`config.mk`:
```
export PLATFORM = ihp-sg13g2
export DESIGN_NAME = load_store_unit
export DESIGN_NICKNAME = d
export VERILOG_FILES = /design/src/rtl/load_store_unit.sv
export SDC_FILE = /design/constraint.sdc
export NUM_CORES = 1
export LEC_CHECK = 0
export BUFFER_PORTS_ARGS = -buffer_cell sg13g2_buf_2
export CAP_MARGIN = 20
export CORE_UTILIZATION = 25
export CTS_BUF_LIST = sg13g2_buf_4 sg13g2_buf_8
export DETAILED_ROUTE_END_ITERATION = 10
export SYNTH_ARGS = -nofsm -noshare
export SYNTH_HDL_FRONTEND = slang
export SYNTH_SLANG_ARGS = --single-unit
```
`constraint.sdc`:
```
create_clock -name clk -period 4.6 [get_ports clk]
set_input_delay 0.46 -clock clk [delete_from_list [all_inputs] [get_ports clk]]
set_output_delay 0.46 -clock clk [all_outputs]
set_load 0.1 [all_outputs]
```
`src/rtl/load_store_unit.sv`:
```
// load_store_unit: single-outstanding load/store initiator for a word-addressed data memory.
// Handles byte/half/word access with extension, does read-modify-write for sub-word stores, and rejects bad requests.
module load_store_unit #(
    parameter int unsigned MEM_WORDS = 4096
) (
    input  logic        clk,
    input  logic        reset,
    input  logic        req_valid,
    output logic        req_ready,
    input  logic        req_write,
    input  logic [1:0]  req_size,
    input  logic        req_unsigned,
    input  logic [31:0] req_addr,
    input  logic [31:0] req_wdata,
    output logic        resp_valid,
    output logic [31:0] resp_rdata,
    output logic        resp_error,
    output logic [31:0] mem_addr,
    output logic [31:0] mem_write_data,
    output logic        mem_write_enable,
    input  logic [31:0] mem_read_data
);
    typedef enum logic [1:0] {IDLE, READ, WRITE, RESP} state_t;
    state_t state, state_next;
    logic [1:0] offset, size;
    logic write, zext, accept, bad;
    logic [4:0] shift;
    logic [7:0] lane_b;
    logic [15:0] lane_h;
    logic [31:0] load_val, mask, merged;

    always_ff @(posedge clk or posedge reset)
        if (reset) state <= IDLE;
        else state <= state_next;

    always_comb begin
        req_ready = state == IDLE;
        resp_valid = state == RESP;
        mem_write_enable = state == WRITE;
        accept = req_valid && req_ready;
        bad = req_size == 2'b11 || (req_size == 2'b01 && req_addr[0]) ||
              (req_size == 2'b10 && req_addr[1:0] != 2'b00) || {2'b00, req_addr[31:2]} >= MEM_WORDS;
        state_next = state;
        if (accept) state_next = bad ? RESP : (req_write && req_size == 2'b10) ? WRITE : READ;
        else if (state == READ) state_next = write ? WRITE : RESP;
        else if (state == WRITE) state_next = RESP;
        else if (state == RESP) state_next = IDLE;
    end

    // mem_write_data still holds the right-aligned store data while in READ, so it feeds the merge
    always_comb begin
        shift = {offset, 3'b000};
        lane_b = 8'(mem_read_data >> shift);
        lane_h = offset[1] ? mem_read_data[31:16] : mem_read_data[15:0];
        load_val = size == 2'b00 ? {{24{~zext & lane_b[7]}}, lane_b} :
                   size == 2'b01 ? {{16{~zext & lane_h[15]}}, lane_h} : mem_read_data;
        mask = (size == 2'b00 ? 32'h0000_00ff : 32'h0000_ffff) << shift;
        merged = (mem_read_data & ~mask) | ((mem_write_data << shift) & mask);
    end

    always_ff @(posedge clk or posedge reset)
        if (reset) begin
            offset <= '0;
            size <= '0;
            write <= 1'b0;
            zext <= 1'b0;
            mem_addr <= '0;
            mem_write_data <= '0;
            resp_rdata <= '0;
            resp_error <= 1'b0;
        end else begin
            if (accept) begin
                offset <= req_addr[1:0];
                size <= req_size;
                write <= req_write;
                zext <= req_unsigned;
                if (bad) begin
                    resp_error <= 1'b1;
                    resp_rdata <= '0;
                end else begin
                    mem_addr <= {req_addr[31:2], 2'b00};
                    if (req_write) mem_write_data <= req_wdata;
                end
            end
            if (state == READ) begin
                if (write) mem_write_data <= merged;
                else begin
                    resp_rdata <= load_val;
                    resp_error <= 1'b0;
                end
            end
            if (state == WRITE) begin
                resp_rdata <= '0;
                resp_error <= 1'b0;
            end
        end
endmodule

```
==> impl_metrics.yaml, run 1 <==
run_status:
  status: "finished, violations left"
  violations: "fanout limit"
job:
  drv_cap: 0
placement:
  port_buffers: 200
  place_ws_ns: 2.58
  place.detailed.hpwl_um: 25000
  place_congestion: 0.560
sta:
  relSlewSlack_pct: 85.4
  worst_pin_slew_ns: 0.367
  drv_fanout: 1
  maxSlewViolCount: 0
  rsz0062_at_grt: "false"
  final_hold_viol_count: 0
  tns_ns: 0
  setup_viol: 0
  final.min_clock_period_ns: 1.78
  post-route-period-util_pct: 38.8
  fmax_ghz: 0.561
  fin_skew_ns: 0.00444
  finalWorstSetupSlack_ns: 2.82
global_routing:
  grtUsageTotal_pct: 7.17
  grt_overflow: 0
  grt_pass1_vias: 5524
  grt_max_degree: 17
  antenna_found_initial: 0
  grt_first_pass_wirelength_um: 43900
critical_path:
  end_kind: "register"
  crit_type: "in -> reg"
  rr_startpoint: "offset[0]"
  crit_start: "req_size[1]"
  critPathRequiredTime_ns: 4.69
  cp.arrival_ns: 1.87
  start_kind: "primary input"
  crit_fanout: 8
power:
  power.density_mw_per_mm2: 340
  total_power_mw: 4.15
  p_leak_nw: 1750
  ir_worst_vdd_mv: 4.81
logic_synthesis:
  synth_area_leaders: "dfrbpq_1 (50%), a221oi_1 (5.8%), nor2_1 (5.3%), mux2_1 (4.5%), a21oi_1 (3.8%)"
  synth_warnings: 1
  syn_area_mm2: 0.0100
  yosysTopAreaCellShare_pct: 50.3
  synth_flop_cell: "dfrbpq_1"
  ys_seq_area_share_pct: 50.3
  synth_top_cell_by_area: "dfrbpq_1"
  synth_most_common_cell: "dfrbpq_1"
  synth-seq-cells: 103
  synth_cell_types: 33
  syn_inst: 577
  avgSynthCellArea_um2: 17.4
  synthTopCellsByCount: "dfrbpq_1 (103), nor2_1 (73), a21oi_1 (42)"
floorplan:
  initial_utilization_pct: 25.6
  die_y_um: 235
  num_rows: 52
  io_pins: 203
  die_x_um: 235
  tapCellCount: 0
  fp.dieArea_mm2: 0.0554
  core-area_mm2: 0.0392
cells_and_area:
  antenna_cells: 0
  area_growth_pct: 21.6
  multi_input_area_mm2: 0.00425
  fillerInstances: 2627
  layout.area.seq_mm2: 0.00505
  final_nets: 911
  postLayoutCoreUtil_pct: 31.1
  drive_above_1_share_pct: 27.5
routing:
  vias: 5148
  drc: 0
  viasPerCell: 6.32
  wl_per_cell_um: 36.9
  dr.first_iter.drc_count: 352
  wl_um: 30100
  ant_nets: 0
  firstDrtPassIters: 5
clocking:
  hold_buffers: 0
  cts.sinks: 103
  cts_buffers: 17
  cts_root_buf: "buf_8"
  cts_setup_buffers: 0
  h-tree-depth: 4
  clkLatencyLatePin_ns: 0.23
  cts_max_path_buffers: 2
  clkSlewWorstSetupHoldPaths_ns: 0.03
  cts_tree: "done"
  cts-resized-gates: 0
min_path:
  min-delay-start: "mem_addr[24]"
  hp-class: "reg -> reg"
[worst max-delay path, stage by stage]
cell      delay, ns
buf_2          0.07
or2_2          0.13
a221oi_1       0.32
and3_1         0.33
buf_1          0.21
buf_1          0.20
a22oi_1        0.09
o21ai_1        0.05
[cell families after synthesis]
family	after synthesis	synth area share [%]
AND/OR/NAND/NOR	211	18.2
flip-flops	103	50.3
AO/OA/AOI/OAI	146	16.4
multiplexers	34	7.76
buffers and inverters	82	7.25
other	1	0.0724
[stage by stage]
step / cells / instance area (um^2) / hold slack [ns]
finish: 815 / 12200 / 0.270
detailed placement: 789 / 11700 / 0.263
global route: 815 / 12200 / 0.282
global placement: 789 / 11700 / 0.263
CTS: 815 / 12200 / 0.274
floorplan: 578 / 10000 / 0.307
[cells in the final DEF (no fill, tap or decap), drive strengths merged]
cell    instances
or2            12
or4             1
nand3           3
buf           282
dfrbpq        103
mux4            8
a21oi          44
a21o           19
nand2           5
and2           24
and3            3
nor2           73
inv            37
nand4           1
mux2           26
tielo           2
a22oi          15
nand3b          2
nor4            3
nor3           41
a221oi         40
o21ai          28
and4            1
nand2b         29
nor2b          13
[sequential cells by signal, summed over array words and instances, names as in the netlist]
register / flops
write: 1
resp_rdata: 32
offset: 2
mem_write_data: 32
size: 2
mem_addr: 30
resp_error: 1
state: 2
zext: 1
[final cells by class]
| class | count | share of cell area, % |
|---|---|---|
| clock buffer | 17 | 3.29 |
| clock inverter | 9 | 0.402 |
| inverter | 28 | 1.25 |
| multi-input combinational | 391 | 34.8 |
| sequential | 103 | 41.4 |
| tie | 2 | 0.119 |
| timing repair buffer | 265 | 18.7 |
[worst paths after layout]
check                                endpoint  slack (ns)  cells past startpoint
max reg2reg                mem_write_data[27]        3.03                      7
min in group asynchronous        mem_addr[14]        0.71                      3
max in group asynchronous  mem_write_data[11]        3.04                      6
min reg2reg                      mem_addr[24]        0.27                      1
max                         mem_write_data[3]        2.82                      8
min                              mem_addr[24]        0.27                      1
[routing by layer]
layer | share of wire (%) | wire [um] | up-vias | GRT usage [%]
Metal1 | - | - | 2585 | -
Metal2 | 51 | 15400 | 2434 | 17.1
Metal3 | 47 | 14000 | 129 | 12.0
Metal4 | 2.2 | 650 | 0 | 0.0471
Metal5 | 0 | 0 | - | 0
[report_power, final]
part / internal [mW] / switching (mW)
Combinational: 0.524 / 1.38
Clock: 0.276 / 0.240
Sequential: 1.58 / 0.148
No activity file was read; power rests on OpenSTA's default activity.
==> run 2: changes to the inputs <==
==> constraint.sdc (replaced) <==
create_clock -name clk -period 1.7 [get_ports clk]
set_input_delay 0.17 -clock clk [delete_from_list [all_inputs] [get_ports clk]]
set_output_delay 0.17 -clock clk [all_outputs]
set_load 0.1 [all_outputs]
==> impl_metrics.yaml, run 2 (synthesized netlist as in run 1, its figures left out) <==
critical_path:
  reg2reg_to: "resp_rdata[22]"
  cpMaxStageDelayCell: "nor2b_1"
  crit_family: "simple AND/OR/NAND/NOR gates"
  critPathRequiredTime_ns: 1.82
  reg2regPathDepth: 6
  slowest_delay_ns: 0.29
  crit_fanout: 8
  critPathBufInv: 1
  crit_top_cell: "nor2b_1"
  reg2reg_slack_ns: 0.24
  cp.arrival_ns: 1.58
  end_kind: "register"
  rr_startpoint: "state[0]"
  crit_chain: "nor2b_1, nor2b_1, nand3_1, buf_1, a21oi_1, nor3_1"
  start_kind: "register"
  crit_type: "reg -> reg"
cells_and_area:
  reg_top3: "mem_write_data x32, resp_rdata x32, mem_addr x30"
  mostFrequentLayoutCell: "buf_2"
  drive_above_1_share_pct: 28.6
  stdcell_count: 828
  mostFrequentLayoutCells: "buf_2 (211), dfrbpq_1 (103), nor2_1 (72), buf_1 (67), a21oi_1 (42)"
  antenna_cells: 0
  area_growth_pct: 22.8
  multi_input_area_mm2: 0.00425
  final_nets: 924
  fillerInstances: 2616
  layout.area.seq_mm2: 0.00505
power:
  ir_worst_vdd_mv: 12.2
  p_leak_nw: 1750
  total_power_mw: 11.2
  power.density_mw_per_mm2: 913
floorplan:
  num_rows: 52
  fp.dieArea_mm2: 0.0554
  initial_utilization_pct: 25.6
  io_pins: 203
  die_y_um: 235
  core-area_mm2: 0.0392
  tapCellCount: 0
  die_x_um: 235
min_path:
  hold_depth: 2
  hold-path-endpoint: "mem_addr[5]"
  hp-class: "in -> reg"
  min-delay-start: "req_addr[5]"
global_routing:
  antenna_found_initial: 0
  grt_pass1_vias: 5540
  grt_max_degree: 17
  grt_first_pass_wirelength_um: 43500
  metal2_usage_pct: 16.8
  grt_overflow: 0
  grt_busiest_layer: "Metal2"
  use_metal4_pct: 0
  grt_use_metal3_pct: 12.3
  grtUsageTotal_pct: 7.17
sta:
  drv_fanout: 1
  finalWorstSetupSlack_ns: 0.238
  setup_viol: 0
  fmax_ghz: 0.684
  final_hold_viol_count: 0
  tns_ns: 0
  final.min_clock_period_ns: 1.46
  rsz0062_at_grt: "false"
  maxSlewViolCount: 0
  fin_skew_ns: 0.00676
  worst_pin_slew_ns: 0.377
  post-route-period-util_pct: 86.0
  relSlewSlack_pct: 84.9
routing:
  wl_um: 30100
  vias: 5174
  viasPerCell: 6.25
  wl_per_cell_um: 36.3
  dr.first_iter.drc_count: 283
  ant_nets: 0
  drc: 0
  firstDrtPassIters: 4
clocking:
  hold_buffers: 0
  clkSlewWorstSetupHoldPaths_ns: 0.03
  h-tree-depth: 4
  cts_buffers: 17
  cts_tree: "done"
  cts_setup_buffers: 0
  cts-resized-gates: 0
  cts.sinks: 103
  cts_max_path_buffers: 2
  clkLatencyLatePin_ns: 0.24
  cts_root_buf: "buf_8"
run_status:
  violations: "fanout limit"
  status: "finished, violations left"
placement:
  port_buffers: 200
  dp.cells: 802
  place_ws_ns: 0.132
  place.detailed.hpwl_um: 24900
  place_congestion: 0.568
job:
  drv_cap: 0
[run 2: cell count changes in the layout (fill, tap and decap cells not counted)]
| cell | delta |
|---|---|
| buf_1 | +2 |
| buf_2 | +11 |
| inv_1 | -1 |
| inv_2 | +1 |
| nor2_1 | -1 |
| nor2_2 | +1 |
[run 2: worst register-to-register path: stages (launching register included)]
cell	delay, ns
dfrbpq_1	0.25
nor2b_1	0.17
nor2b_1	0.29
nand3_1	0.26
buf_1	0.21
a21oi_1	0.12
nor3_1	0.06
[run 2: per-stage QoR]
stage,utilization (%),hold WS [ns],area (um^2)
6_report,31.4,0.122,12300
5_1_grt,31.4,0.0883,12300
4_1_cts,31.4,0.104,12300
3_5_place_dp,30.2,0.264,11900
3_3_place_gp,30.2,0.264,11900
2_1_floorplan,-,0.299,10000
[run 2: worst max path at each step]
| stage | start | to | slack [ns] | cells after the start |
|---|---|---|---|---|
| after floorplan | state[0] | mem_write_data[17] | 0.31 | 7 |
| after global placement | req_addr[23] | mem_addr[5] | 0.17 | 7 |
| after detailed placement | req_addr[23] | mem_addr[13] | 0.13 | 7 |
| after CTS | state[0] | resp_rdata[26] | 0.25 | 6 |
| after global routing | state[0] | resp_rdata[27] | 0.16 | 6 |
| final | state[0] | resp_rdata[22] | 0.24 | 6 |
[run 2: layout make-up]
class | count | share of cell area [%]
tie | 2 | 0.118
clock buffer | 17 | 3.26
sequential | 103 | 41.0
inverter | 28 | 1.25
timing repair buffer | 278 | 19.5
clock inverter | 9 | 0.398
multi-input combinational | 391 | 34.5
[run 2: power breakdown]
group          internal, mW  switching (mW)
sequential             4.26           0.392
clock                 0.746           0.646
combinational          1.45            3.74
[run 2: layer usage]
metal	share of wire (%)	vias to the layer above	wire length [um]
Metal5	0	-	0
Metal4	1.8	0	537
Metal3	48	97	14300
Metal2	51	2460	15200
Metal1	-	2617	-
==> run 3: changes to the inputs <==
--- a/config.mk
+++ b/config.mk
@@ -5,11 +5,11 @@
 export SDC_FILE = /design/constraint.sdc
 export NUM_CORES = 1
 export LEC_CHECK = 0
-export BUFFER_PORTS_ARGS = -buffer_cell sg13g2_buf_2
 export CAP_MARGIN = 20
 export CORE_UTILIZATION = 25
 export CTS_BUF_LIST = sg13g2_buf_4 sg13g2_buf_8
 export DETAILED_ROUTE_END_ITERATION = 10
+export DONT_BUFFER_PORTS = 1
 export SYNTH_ARGS = -nofsm -noshare
 export SYNTH_HDL_FRONTEND = slang
 export SYNTH_SLANG_ARGS = --single-unit
==> impl_metrics.yaml, run 3 (synthesized netlist as in run 1, its figures left out) <==
routing:
  dr.first_iter.drc_count: 367
  wl_per_cell_um: 42.5
  vias: 4884
  viasPerCell: 7.05
  ant_nets: 0
  wl_um: 29400
  firstDrtPassIters: 5
  drc: 0
cells_and_area:
  antenna_cells: 0
  final_nets: 789
  drive_above_1_share_pct: 4.62
  mostFrequentLayoutCell: "buf_1"
  postLayoutCoreUtil_pct: 28.0
  area_growth_pct: 9.39
  reg_top3: "mem_write_data x32, resp_rdata x32, mem_addr x30"
  mostFrequentLayoutCells: "buf_1 (137), dfrbpq_1 (103), nor2_1 (72), a21oi_1 (42), nor3_1 (41)"
clocking:
  cts_buffers: 17
  clkLatencyLatePin_ns: 0.24
  cts_setup_buffers: 0
  cts.sinks: 103
  h-tree-depth: 4
  hold_buffers: 0
  cts_tree: "done"
  cts-resized-gates: 0
  cts_max_path_buffers: 2
  clkSlewWorstSetupHoldPaths_ns: 0.04
  cts_root_buf: "buf_8"
floorplan:
  tapCellCount: 0
  die_x_um: 235
  die_y_um: 235
  io_pins: 203
  initial_utilization_pct: 25.6
  num_rows: 52
  fp.dieArea_mm2: 0.0554
  core-area_mm2: 0.0392
global_routing:
  grt_first_pass_wirelength_um: 41400
  grtUsageTotal_pct: 6.96
  grt_pass1_vias: 4913
  grt_max_degree: 17
  antenna_found_initial: 0
  grt_overflow: 0
critical_path:
  crit_chain: "nor2b_1, nor2b_1, buf_1, buf_1, nor2_1, nor3_1"
  crit_type: "reg -> reg"
  cp.arrival_ns: 1.55
  crit_fanout: 8
  critPathRequiredTime_ns: 1.79
  start_kind: "register"
  reg2reg_slack_ns: 0.25
  cpMaxStageDelayCell: "nor2b_1"
  slowest_delay_ns: 0.32
  end_kind: "register"
power:
  power.density_mw_per_mm2: 998
  p_leak_nw: 1810
  total_power_mw: 10.9
  ir_worst_vdd_mv: 12.8
sta:
  tns_ns: 0
  final.min_clock_period_ns: 1.45
  fmax_ghz: 0.688
  maxSlewViolCount: 0
  relSlewSlack_pct: 81.2
  worst_pin_slew_ns: 0.471
  fin_skew_ns: 0.00417
  drv_fanout: 1
  final_hold_viol_count: 0
  rsz0062_at_grt: "false"
  finalWorstSetupSlack_ns: 0.247
  setup_viol: 0
  post-route-period-util_pct: 85.5
placement:
  place_congestion: 0.597
  place_ws_ns: 0.178
  place.detailed.hpwl_um: 24600
  port_buffers: 0
run_status:
  status: "finished, violations left"
  violations: "fanout limit"
min_path:
  hp-class: "in -> reg"
job:
  drv_cap: 0
-- run 3: changes by cell type in the layout (fill, tap and decap cells not counted), sizes merged --
cell	delta
buf	-135
-- run 3: cell type report --
cell class              instances  area, um^2
fillers                      2645       28300
flip-flops and latches        103        5050
multi-input cells             391        4250
repair buffers                143        1050
clock buffers                  17         401
inverters                      28         154
clock inverters                 9        49.0
tie cells                       2        14.5
-- run 3: worst max-delay path: cells and delay by family, from the launching register on --
family | cells | cell delay [ns]
flops | 1 | 0.25
buf+inv | 2 | 0.41
simple gates | 4 | 0.66
-- run 3: final timing paths --
path                                       to           from  cells after the start
setup / recovery               resp_rdata[16]       state[0]                      6
hold / removal                    mem_addr[3]    req_addr[3]                      1
setup reg to reg               resp_rdata[16]       state[0]                      6
hold reg to reg                 resp_rdata[0]  resp_rdata[0]                      2
max in group asynchronous  mem_write_data[13]          reset                      4
min in group asynchronous      resp_rdata[31]          reset                      1
-- run 3: metrics by stage --
step / instance area, um^2 / cells / hold WS (ns)
floorplan: 10000 / 578 / 0.299
global placement: 10500 / 666 / 0.296
detailed placement: 10500 / 667 / 0.296
CTS: 11000 / 693 / 0.0340
global route: 11000 / 693 / 0.0177
finish: 11000 / 693 / 0.0593
-- run 3: routing by layer --
| metal | part of all wire (%) | routed length, um | global-route usage, % |
|---|---|---|---|
| Metal3 | 48 | 14100 | 11.9 |
| Metal4 | 4.2 | 1240 | 0.157 |
| Metal5 | 0.068 | 20 | 0 |
| Metal2 | 48 | 14000 | 16.2 |
-- run 3: power by group --
group          internal (mW)  switching (mW)  total [mW]
Combinational           1.23            3.57        4.79
Clock                  0.746           0.651        1.40
Sequential              4.26           0.491        4.75
